[src/rtl/cpu_types_pkg.sv]
// Shared CPU types: machine word and request-unit FSM states.
package cpu_types_pkg;
  localparam int WORD_BITS = 32;
  typedef logic [WORD_BITS-1:0] word_t;
  typedef enum logic [1:0] {
    IDLE    = 2'd0,
    IFETCH  = 2'd1,
    DACCESS = 2'd2,
    HALTED  = 2'd3
  } ru_state_t;
endpackage

[src/rtl/ru_wait_counter.sv]
// Counts consecutive wait cycles of one memory access; expired flags the TIMEOUT-th wait.
module ru_wait_counter #(
  parameter int TIMEOUT = 255
) (
  input  logic CLK,
  input  logic RST,
  input  logic clr,
  input  logic inc,
  output logic expired
);
  localparam int CW = $clog2(TIMEOUT + 1);

  logic [CW-1:0] count;

  // Fires on the wait cycle that would bring the count up to TIMEOUT.
  assign expired = inc && (count == CW'(TIMEOUT - 1));

  always_ff @(posedge CLK or posedge RST) begin
    if (RST) begin
      count <= '0;
    end else if (clr || expired) begin
      count <= '0;
    end else if (inc) begin
      count <= count + CW'(1);
    end
  end
endmodule

[src/rtl/request_unit.sv]
// Arbitrates instruction fetch and data load/store onto one memory port,
// returning one-cycle hit pulses, with a wait watchdog and a sticky halt.
module request_unit
  import cpu_types_pkg::*;
#(
  parameter int WORD_W  = 32,
  parameter int ADDR_W  = 32,
  parameter int TIMEOUT = 255
) (
  input  logic              CLK,
  input  logic              RST,
  input  logic              load_word_en,
  input  logic              store_word_en,
  input  logic              halt,
  input  logic [ADDR_W-1:0] iaddr,
  input  logic [ADDR_W-1:0] daddr,
  input  logic [WORD_W-1:0] dstore,
  input  logic [WORD_W-1:0] mem_load,
  input  logic              mem_ready,
  output logic              mem_ren,
  output logic              mem_wen,
  output logic [ADDR_W-1:0] mem_addr,
  output logic [WORD_W-1:0] mem_store,
  output logic              ihit,
  output logic              dhit,
  output logic [WORD_W-1:0] instr,
  output logic [WORD_W-1:0] dload,
  output logic              halted,
  output logic              timeout_err
);
  ru_state_t state;
  logic      data_done;
  logic      is_load;
  logic      busy;
  logic      wait_clr;
  logic      wait_inc;
  logic      expired;

  assign busy     = (state == IFETCH) || (state == DACCESS);
  assign wait_inc = busy && !mem_ready;
  assign wait_clr = busy && mem_ready;

  ru_wait_counter #(.TIMEOUT(TIMEOUT)) u_wait (
    .CLK     (CLK),
    .RST     (RST),
    .clr     (wait_clr),
    .inc     (wait_inc),
    .expired (expired)
  );

  always_ff @(posedge CLK or posedge RST) begin
    if (RST) begin
      state       <= IDLE;
      data_done   <= 1'b0;
      is_load     <= 1'b0;
      mem_ren     <= 1'b0;
      mem_wen     <= 1'b0;
      mem_addr    <= '0;
      mem_store   <= '0;
      ihit        <= 1'b0;
      dhit        <= 1'b0;
      instr       <= '0;
      dload       <= '0;
      halted      <= 1'b0;
      timeout_err <= 1'b0;
    end else begin
      ihit <= 1'b0;
      dhit <= 1'b0;
      case (state)
        IDLE: begin
          // data_done keeps a finished data access from being reissued
          // while the control unit still presents the same instruction.
          if ((load_word_en || store_word_en) && !data_done) begin
            state     <= DACCESS;
            mem_addr  <= daddr;
            mem_store <= dstore;
            mem_wen   <= store_word_en;
            mem_ren   <= !store_word_en;
            is_load   <= load_word_en && !store_word_en;
          end else if (halt) begin
            state  <= HALTED;
            halted <= 1'b1;
          end else begin
            state     <= IFETCH;
            mem_addr  <= iaddr;
            mem_store <= dstore;
            mem_ren   <= 1'b1;
            mem_wen   <= 1'b0;
          end
        end
        IFETCH: begin
          if (mem_ready) begin
            state     <= IDLE;
            mem_ren   <= 1'b0;
            instr     <= mem_load;
            ihit      <= 1'b1;
            data_done <= 1'b0;
          end else if (expired) begin
            state       <= IDLE;
            mem_ren     <= 1'b0;
            timeout_err <= 1'b1;
          end
        end
        DACCESS: begin
          if (mem_ready) begin
            state     <= IDLE;
            mem_ren   <= 1'b0;
            mem_wen   <= 1'b0;
            dhit      <= 1'b1;
            data_done <= 1'b1;
            if (is_load) dload <= mem_load;
          end else if (expired) begin
            state       <= IDLE;
            mem_ren     <= 1'b0;
            mem_wen     <= 1'b0;
            timeout_err <= 1'b1;
          end
        end
        default: begin
          // HALTED: frozen until reset
        end
      endcase
    end
  end
endmodule

[config.mk]
export PLATFORM = ihp-sg13g2
export DESIGN_NAME = request_unit
export DESIGN_NICKNAME = d
export VERILOG_FILES = /design/src/rtl/cpu_types_pkg.sv /design/src/rtl/ru_wait_counter.sv /design/src/rtl/request_unit.sv
export SDC_FILE = /design/constraint.sdc
export NUM_CORES = 1
export LEC_CHECK = 0
export ABC_AREA = 1
export BUFFER_PORTS_ARGS = -buffer_cell sg13g2_buf_2
export CAP_MARGIN = 40
export CORE_ASPECT_RATIO = 1.2
export CORE_MARGIN = 20
export CORE_UTILIZATION = 37
export CTS_CLUSTER_DIAMETER = 200
export DETAILED_ROUTE_END_ITERATION = 6
export SKIP_LAST_GASP = 1
export SLEW_MARGIN = 5
export SYNTH_ARGS = -nofsm -noshare
export SYNTH_HDL_FRONTEND = slang
export SYNTH_SLANG_ARGS = --single-unit
export TNS_END_PERCENT = 50
[constraint.sdc]
create_clock -name CLK -period 4.15 [get_ports CLK]
set_clock_uncertainty 0.05 [all_clocks]
set_input_delay 0.83 -clock CLK [delete_from_list [all_inputs] [get_ports CLK]]
set_output_delay 0.83 -clock CLK [all_outputs]
set_load 0.005 [all_outputs]
== Yosys cells after proc, flatten, opt, wreduce, memory -nomap -nowiden ==
Cells that the tools add are included.
Word-level totals
  bits in registers: 146
  output and inout bits: 134
  word-level logic and storage cells: 78
Operators by class
  $add $sub $neg: 1
  eq/ne operators: 9
  multiplexer cells: 25
  bitwise logic cells: 2
  reductions and logical operators: 27
Operator list (count)
  32-bit two-way mux: 4
  3-bit AND reduction: 6
  8-bit two-way mux: 2
  1-bit two-way mux: 11
  8-bit by 1-bit adder with 8-bit output (second input constant): 1
  8-bit equality test (second input constant): 1
  2-bit two-way mux: 4
  2-bit AND reduction: 4
  2-bit nonzero test: 4
  1-bit one-hot mux with 2 select lines: 3
  1-bit logical AND: 5
  2-bit inequality test (second input constant): 2
  2-bit one-hot mux with 2 select lines: 1
  1-bit logical NOT: 3
  1-bit logical OR: 3
  3-bit by 1-bit inequality test with 1-bit output (second input constant): 1
  3-bit by 2-bit inequality test with 1-bit output (second input constant): 1
  3-bit inequality test (second input constant): 1
  2-bit by 1-bit equality test with 1-bit output (second input constant): 1
  2-bit equality test (second input constant): 1
  2-bit logical NOT: 1
  2-bit by 1-bit inequality test with 1-bit output (second input constant): 1
  1-bit NOT: 2
  2-bit OR reduction: 1

== Depth between registers and ports, before layout ==
Gate-level depths: netlist of run 1.
  depth in word-level cells: 7
  gate-level depth with buffers: 9
  depth with buffers taken out: 8

== Modules after synthesis ==
From an unflattened synthesis of run 1, not the netlist that was laid out.
Second synthesis, totals
  cells, all modules: 726
  area total of the unflattened synthesis: 11900.6 µm²
By module, submodules not included
  request_unit: instances 1, cells an instance 674, area an instance 11115.0 µm², seq. area each 6760.5 µm²
  ru_wait_counter: instances 1, cells an instance 52, area an instance 785.6 µm², seq. area each 391.9 µm²

== Worst setup path before layout of run 1 ==
No wires, ideal clock.
  kind: input -> register
  start point: in load_word_en
  end point: reg mem_store[0]
  data arrival time: 1.414 ns
  required time: 3.978 ns
  slack: 2.564 ns
  stages on the path: 7
  path buffers: 2
  cell sequence: inv_1 -> nand2_1 -> nand2_1 -> a21oi_1 -> buf_4 -> buf_4 -> mux2_1
Between the ends
  word-level cells in the longest chain between the ends: 4
RTL lines
  from (decl): RTL line request_unit.sv:12  | input logic load_word_en,
  1-bit logical OR (*): RTL line request_unit.sv:73  | if ((load_word_en || store_word_en) && !data_done) begin
  1-bit logical AND (*): RTL line request_unit.sv:73
  2-bit by 1-bit inequality test with 1-bit output (no line)
  2-bit AND reduction (no line)
  to (signal assigned): RTL line request_unit.sv:76  | mem_store <= dstore;
  to (signal assigned): RTL line request_unit.sv:86  | mem_store <= dstore;
  to (decl): RTL line request_unit.sv:23  | output logic [WORD_W-1:0] mem_store,
Mark *: on every way between the ends. The rest lies on a longest branch, timed or not.
A chain may end at the register's enable or synchronous reset.

== Worst setup path after layout of run 1 ==
  start point: in store_word_en
  end point: reg mem_addr[16]
Between the ends
  word-level cells in the longest chain between the ends: 4
RTL lines
  from (decl): RTL line request_unit.sv:13  | input logic store_word_en,
  1-bit logical OR (*): RTL line request_unit.sv:73
  1-bit logical AND (*): RTL line request_unit.sv:73
  2-bit by 1-bit inequality test with 1-bit output (no line)
  2-bit AND reduction (no line)
  to (signal assigned): RTL line request_unit.sv:75  | mem_addr <= daddr;
  to (signal assigned): RTL line request_unit.sv:85  | mem_addr <= iaddr;
  to (decl): RTL line request_unit.sv:22  | output logic [ADDR_W-1:0] mem_addr,
Marks and branches as above.

==> qor.log, run 1 <==
INFO  run_status     outcome=finished, violations left
INFO  run_status     violations=fanout limit
INFO  detailed_routing metal4RoutedLength=216microns
INFO  logic_synthesis postSynthRegisterBits=146
INFO  detailed_routing drt_first_iter_violations=199
INFO  pwr            p_leak=998nW
INFO  placed_design  portBuffers=267
INFO  detailed_routing final_antenna_net_count=0
INFO  timing         timing.final.hold_violations=0
INFO  clocking       cts_tree=built
INFO  finish         utilization=0.521
INFO  flow_run       drv_cap=0
INFO  die            num_rows=49
INFO  clocking       clkSinkCount=146
INFO  placed_design  place.detailed.hpwl=21,300microns
INFO  finish         drive_gt1_frac=0.335
INFO  clocking       hold_buffers=0
INFO  detailed_routing drc=0
INFO  logic_synthesis synthesis.area=11,200squm
INFO  global_route   initial_antenna_violation_count=0
INFO  die            area_of_the_die=45,900squm
INFO  timing         fmaxAchievable=0.507GHz
INFO  detailed_routing via_per_inst=5.35
INFO  finish         regArea=7150squm
INFO  setup_path     endpoint_kind=flop
INFO  pwr            relative_contribution_of_sequential_cells_to_total_power=0.496
INFO  global_route   first_global_vias=5,591
INFO  global_route   overflow=0
INFO  logic_synthesis proportion_of_synthesized_chip_area_in_sequential_cells=0.637
INFO  die            die_w=199microns
INFO  finish         multi_input_area=3400squm
INFO  logic_synthesis ys_warn_count=1
INFO  detailed_routing dr_wl_metal3=12,800microns
INFO  pwr            power_density=394nW/um^2
INFO  pwr            vdd_ir_drop_max=5.29mV
INFO  pwr            internal-power=4.62mW
INFO  clocking       clock_tree.buffer_depth=3
INFO  global_route   largest_net_degree_at_the_start_of_global_routing=17
INFO  setup_path     crit_path_start_kind=input pin
INFO  hold_path      worst_hold_path.num_cells=1
INFO  timing         layout_worst_path_cycle_share=0.475
INFO  die            core_region_area=29,300squm
INFO  clocking       postCtsResizedCells=0
INFO  timing         timing_worst_slew_pin_value=0.386ns
INFO  logic_synthesis mappedNetlistNets=725
INFO  timing         finalCriticalPeriod=1.97ns
INFO  global_route   wire_length_of_the_first_global_routing_pass=39,900microns
INFO  timing         rsz0062_at_grt=false
INFO  hold_path      holdCritPathClass=flop to flop
INFO  setup_path     worst_ep_arrival_time=2.17ns
INFO  global_route   globalRouteTotalUtil=0.0772
INFO  detailed_routing drt-pass1-iter-count=4
INFO  die            io-pin-count=268
INFO  clocking       ctsHtreeMaxLevel=5
INFO  clocking       cts_setup_buffers=0
INFO  pwr            power.switching_fraction=0.233
INFO  placed_design  finalWeightedCongestion=0.630
INFO  setup_path     r2r.worst_path.cells=9
INFO  logic_synthesis synthFlopType=sg13g2_dfrbpq_1
INFO  finish         final-instance-count-excl-fill=953
INFO  clocking       clock-root-buffer=sg13g2_buf_8
INFO  placed_design  dp.cells=890
INFO  detailed_routing top_layer_used=Metal4
INFO  detailed_routing wl_per_cell=27.7microns
INFO  finish         diodes=0
INFO  timing         finalSetupViolCount=0
INFO  finish         areaGrowthSynthToFinish=36.2%
INFO  detailed_routing finalWirelength=26,400microns
INFO  clocking       numCtsBuffers=49
INFO  pwr            power_frac_comb=0.231
INFO  detailed_routing routed-via-count=5,103
INFO  timing         setup_tns=0ns
INFO  die            initial_util=0.382
INFO  pwr            netSwitchingPower=1.40mW
INFO  clocking       clkSlewWorstSetupHoldPaths=0.02ns
INFO  die            die_outline_height=231microns
INFO  pwr            clock_power_share=0.273
INFO  pwr            power=6.02mW
INFO  logic_synthesis syn_area_per_cell=19.0squm
INFO  logic_synthesis yosysUniqueCellTypes=23
INFO  setup_path     setup.reg_to_reg.worst_slack=2.37ns
INFO  logic_synthesis synthesis.instances=591
INFO  hold_path      holdCritStartpoint=halted$_DFFE_PP0P_
INFO  setup_path     worstSetupStartpoint=store_word_en
INFO  timing         finalMaxSlewViolations=0
INFO  finish         nFillCells=1,609
INFO  finish         nets=1,075
INFO  hold_path      worstHoldEndpoint=halted$_DFFE_PP0P_
INFO  detailed_routing wl_metal2=13,300microns
INFO  timing         slew_headroom=0.846
INFO  setup_path     worst_setup_path_type=input pin to flop
INFO  setup_path     max_fanout_on_critical_path=8
INFO  timing         max_fanout_violation_count=1
INFO  setup_path     r2r_end=mem_addr[16]$_DFFE_PP0P_
INFO  setup_path     worstPathRequired=4.35ns
INFO  setup_path     critical_path.reg2reg.startpoint=state[0]$_DFFE_PP0P_
INFO  die            nWellTaps=0
INFO  clocking       clk-insertion-delay-late=0.37ns
[kinds of logic after synthesis]
| family | share of synthesized area |
|---|---|
| and+or+nand+nor | 0.131 |
| DFF | 0.637 |
| AOI/OAI and AO/OA | 0.114 |
| buffers and inverters | 0.0595 |
| muxes | 0.0517 |
| xor gates and xnor gates | 0.00647 |
[power by group through the flow]
stage	Clock, mW	Sequential, mW	Combinational [mW]
floorplan	0	2.99	0.746
CTS	1.67	2.99	1.41
global route	1.74	3.04	1.56
finish	1.64	2.99	1.39
detailed placement	0	2.99	1.42
global placement	0	2.99	1.39
[cell usage after synthesis (all sizes together) (3+ instances only)]
cell	n	share of area
a21oi	71	0.057
buf	34	0.037
dfrbpq	146	0.64
inv	45	0.022
mux2	32	0.052
nand2	62	0.040
nand2b	36	0.029
nand3	8	0.0065
nor2	77	0.050
o21ai	69	0.056
xnor2	3	0.0039
[worst max-delay path by stage]
stage | depth (start not counted) | end | slack (ns)
2_1_floorplan | 1 | data_done$_DFFE_PP0P_ | 0.57
3_3_place_gp | 9 | mem_store[30]$_DFFE_PP0P_ | 1.80
3_5_place_dp | 11 | mem_addr[25]$_DFFE_PP0P_ | 1.76
4_1_cts | 11 | mem_addr[25]$_DFFE_PP0P_ | 2.16
5_1_grt | 11 | mem_addr[25]$_DFFE_PP0P_ | 2.03
6_report | 11 | mem_addr[16]$_DFFE_PP0P_ | 2.18
[sequential cells by signal, summed over array words and instances (netlist names), 2 cells and up]
name	flops
mem_addr	32
instr	32
mem_store	32
dload	32
u_wait.count	8
state	2
[cells in the final DEF, fill, tap and decap left out, drive strengths merged]
cell / synthesis / routed
and2: 1 / 1
nand2: 62 / 62
xor2: 2 / 2
nand2b: 36 / 36
dfrbpq: 146 / 146
o21ai: 69 / 69
nand4: 1 / 1
nor2: 77 / 77
a21o: 1 / 1
buf: 34 / 382
inv: 45 / 59
nand3: 8 / 8
mux2: 32 / 32
nor3: 2 / 2
and3: 1 / 1
a21oi: 71 / 71
xnor2: 3 / 3
[per-stage QoR]
stage / cell area, sq um / hold WS, ns / setup slack [ns]
final: 15300 / 0.227 / 2.18
after global routing: 15300 / 0.242 / 2.03
after CTS: 15300 / 0.232 / 2.16
after detailed placement: 13700 / 0.229 / 1.76
after global placement: 13700 / 0.226 / 1.80
after floorplan: 11200 / 0.221 / 0.573
[critical path, stage by stage]
cell and delay (ns):
sg13g2_buf_2 0.07, sg13g2_inv_1 0.03, sg13g2_nand2_1 0.04, sg13g2_nand2_1 0.06
sg13g2_a21oi_1 0.32, sg13g2_buf_1 0.23, sg13g2_buf_1 0.19, sg13g2_buf_1 0.16
sg13g2_buf_1 0.13, sg13g2_nor2_1 0.05, sg13g2_a21oi_1 0.05
[final cells by class]
class                      instances  share of cell area
clock buffer                      49              0.0984
clock inverter                    14             0.00499
inverter                          45              0.0164
multi-input combinational        366               0.223
sequential                       146               0.468
timing repair buffer             333               0.190
[metal layers]
layer	vias to the layer above	global-route usage
Metal5	-	0
Metal1	2773	-
Metal4	0	0
Metal3	29	0.133
Metal2	2301	0.180
Note: power is estimated with default switching activity, not from simulation.
==> run 2, diff against run 1 <==
Clock period 4.15 ns to 2 ns, I/O delays scaled along.
==> run 2 against run 1 <==
The run still ends with fanout limit unresolved. Count of clock-buffer cells in the layout unchanged. Register-to-register slack worse by 1.7 ns. Cell count rose by 1.0%. Utilization grew 0.39 points. Via count rose by 0.59%. Sequential share of layout area shrank 0.35 points. Critical path type is now flop to flop. First-iteration DRC count rose by 4.0%. Final area up 0.75%. Worst setup slack worse by 1.5 ns. Die area is the same. Routed wire length is 0.25% lower. Critical path depth decreased by 4. Largest cell class unchanged.
==> qor.log, run 2 (same netlist as run 1, synthesis figures left out) <==
INFO  run_status     outcome=finished, violations left
INFO  run_status     violations=fanout limit
INFO  detailed_routing drc=0 [unchanged]
INFO  finish         multi_input_area=3400squm [unchanged]
INFO  global_route   overflow=0 [unchanged]
INFO  finish         drive_gt1_frac=0.339 [+0.00379]
INFO  detailed_routing drt_first_iter_violations=207 [+4.0%]
INFO  global_route   wire_length_of_the_first_global_routing_pass=39,200microns [-1.6%]
INFO  placed_design  portBuffers=267 [unchanged]
INFO  setup_path     worst_setup_path_type=flop to flop
INFO  die            die_outline_height=231microns [unchanged]
INFO  setup_path     setup.reg_to_reg.worst_slack=0.63ns [-1.74 ns]
INFO  finish         regArea=7150squm [unchanged]
INFO  pwr            power.switching_fraction=0.230 [-0.00239]
INFO  die            initial_util=0.382 [unchanged]
INFO  timing         setup_tns=0ns [unchanged]
INFO  placed_design  place_area=13,800squm [+0.83%]
INFO  timing         timing_worst_slew_pin_value=0.237ns [-0.149 ns]
INFO  global_route   initial_antenna_violation_count=0 [unchanged]
INFO  finish         mostFrequentLayoutCell=sg13g2_buf_2
INFO  timing         layout_worst_path_cycle_share=0.686
INFO  clocking       clkSlewWorstSetupHoldPaths=0.03ns [about the same]
INFO  clocking       cts_tree=built
INFO  finish         mostFrequentLayoutCells=271 x sg13g2_buf_2, 146 x sg13g2_dfrbpq_1, 76 x sg13g2_nor2_1, 71 x sg13g2_a21oi_1, 70 x sg13g2_buf_1
INFO  setup_path     crit_path_start_kind=flop
INFO  clocking       cts_setup_buffers=0 [unchanged]
INFO  global_route   largest_net_degree_at_the_start_of_global_routing=17 [unchanged]
INFO  detailed_routing routed-via-count=5,133 [+0.59%]
INFO  global_route   globalRouteTotalUtil=0.0757 [-0.00143]
INFO  finish         diodes=0 [unchanged]
INFO  finish         utilization=0.525 [+0.00390]
INFO  placed_design  place.detailed.hpwl=21,100microns [-1.1%]
INFO  setup_path     path_cells=nor2_1 -> inv_1 -> a21oi_1 -> buf_8 -> buf_2 -> buf_1 -> mux2_1
INFO  setup_path     worstPathRequired=2.19ns [-2.16 ns]
INFO  setup_path     r2r_end=mem_store[0]$_DFFE_PP0P_
INFO  die            io-pin-count=268 [unchanged]
INFO  timing         finalCriticalPeriod=1.37ns
INFO  setup_path     max_fanout_on_critical_path=8 [unchanged]
INFO  die            area_of_the_die=45,900squm [unchanged]
INFO  hold_path      holdCritStartpoint=mem_load[4]
INFO  timing         timing.final.hold_violations=0 [unchanged]
INFO  timing         max_fanout_violation_count=1 [unchanged]
INFO  die            nWellTaps=0 [unchanged]
INFO  die            num_rows=49 [unchanged]
INFO  pwr            netSwitchingPower=2.88mW [+110%]
INFO  pwr            vdd_ir_drop_max=11.7mV [+120%]
INFO  finish         nFillCells=1,659 [+3.1%]
INFO  hold_path      worst_hold_path.num_cells=3 [+2]
INFO  setup_path     r2r.worst_path.cells=7 [-2]
INFO  timing         slew_headroom=0.906 [+0.0595]
INFO  clocking       postCtsResizedCells=0 [unchanged]
INFO  placed_design  finalWeightedCongestion=0.598 [-5.2%]
INFO  timing         fmaxAchievable=0.729GHz
INFO  hold_path      holdCritPathClass=input pin to flop
INFO  setup_path     endpoint_kind=flop
INFO  detailed_routing finalWirelength=26,300microns [-0.25%]
INFO  timing         finalMaxSlewViolations=0 [unchanged]
INFO  global_route   first_global_vias=5,421 [-3.0%]
INFO  clocking       clock-root-buffer=sg13g2_buf_8
INFO  die            die_w=199microns [unchanged]
INFO  hold_path      worstHoldEndpoint=instr[4]$_DFFE_PP0P_
INFO  detailed_routing via_per_inst=5.33 [-0.46%]
INFO  finish         areaGrowthSynthToFinish=37.2%
INFO  clocking       clkSinkCount=146 [unchanged]
INFO  pwr            clock_power_share=0.273 [about the same]
INFO  clocking       clk-insertion-delay-late=0.38ns [about the same]
INFO  finish         nets=1,085 [+0.93%]
INFO  setup_path     timing.critical_path.slowest_cell_delay=0.22ns [-0.10 ns]
INFO  finish         postLayoutCellArea=15,400squm [+0.75%]
INFO  clocking       clock_tree.buffer_depth=3 [unchanged]
INFO  detailed_routing drt-pass1-iter-count=4 [unchanged]
INFO  setup_path     cp_slowest_cell=sg13g2_dfrbpq_1
INFO  pwr            power_density=813nW/um^2 [+110%]
INFO  setup_path     worst_ep_arrival_time=1.56ns [-0.61 ns]
INFO  clocking       ctsHtreeMaxLevel=5 [unchanged]
INFO  die            core_region_area=29,300squm [unchanged]
INFO  timing         finalSetupViolCount=0 [unchanged]
INFO  pwr            relative_contribution_of_sequential_cells_to_total_power=0.494 [-0.002]
INFO  detailed_routing final_antenna_net_count=0 [unchanged]
INFO  setup_path     critical_path.reg2reg.startpoint=state[0]$_DFFE_PP0P_
INFO  clocking       numCtsBuffers=49 [unchanged]
INFO  timing         rsz0062_at_grt=false
INFO  flow_run       drv_cap=0 [unchanged]
INFO  pwr            p_leak=983nW [-1.6%]
INFO  clocking       hold_buffers=0 [unchanged]
INFO  pwr            power_frac_comb=0.234 [+0.003]
INFO  pwr            internal-power=9.63mW [+110%]
INFO  detailed_routing wl_per_cell=27.3microns [-1.3%]
-- run 2: cell count changes in the layout (fill, tap and decap cells not counted), sizes merged --
cell / change
buf: +10
-- run 2: final cells by class --
| class | count | area share |
|---|---|---|
| Clock inverter | 14 | 0.00495 |
| Sequential cell | 146 | 0.464 |
| Clock buffer | 49 | 0.0977 |
| Multi-Input combinational cell | 366 | 0.221 |
| Inverter | 45 | 0.0164 |
| Timing Repair Buffer | 343 | 0.196 |
-- run 2: worst max path at each step --
stage | startpoint | endpoint | cells past startpoint
final | state[0]$_DFFE_PP0P_ | mem_store[0]$_DFFE_PP0P_ | 7
after global placement | load_word_en | mem_store[18]$_DFFE_PP0P_ | 9
after CTS | state[0]$_DFFE_PP0P_ | mem_store[4]$_DFFE_PP0P_ | 7
after floorplan | RST | data_done$_DFFE_PP0P_ | 1
after detailed placement | load_word_en | mem_store[4]$_DFFE_PP0P_ | 9
after global routing | state[1]$_DFFE_PP0P_ | dload[7]$_DFFE_PP0P_ | 8
-- run 2: per-stage QoR --
step	cells	power (mW)	hold WS [ns]	setup WS, ns
CTS	963	12.6	0.141	0.608
detailed placement	900	9.19	0.230	0.416
finish	963	12.5	0.155	0.629
floorplan	591	7.73	0.221	0.0712
global placement	900	9.12	0.226	0.458
global route	963	13.2	0.107	0.473
-- run 2: layer usage --
metal	global-route usage	routed length, microns	vias up
Metal3	0.122	11900	48
Metal4	0	404	0
Metal2	0.187	14000	2300
Metal5	0	0	-
Metal1	-	-	2785
-- run 2: power groups by stage --
stage	sequential (mW)	combinational, mW	clock, mW
2_1_floorplan	6.18	1.55	0
6_report	6.18	2.92	3.41
3_5_place_dp	6.20	2.98	0
3_3_place_gp	6.21	2.92	0
5_1_grt	6.29	3.27	3.61
4_1_cts	6.20	2.98	3.46
-- run 2: worst max-delay path, delay by kind of cell, from the launching register on --
kind                   cells  cell delay, ns
muxes                      1            0.21
AOI/OAI and AO/OA          1            0.11
DFF                        1            0.22
and+or+nand+nor            1            0.16
buffers and inverters      4            0.50
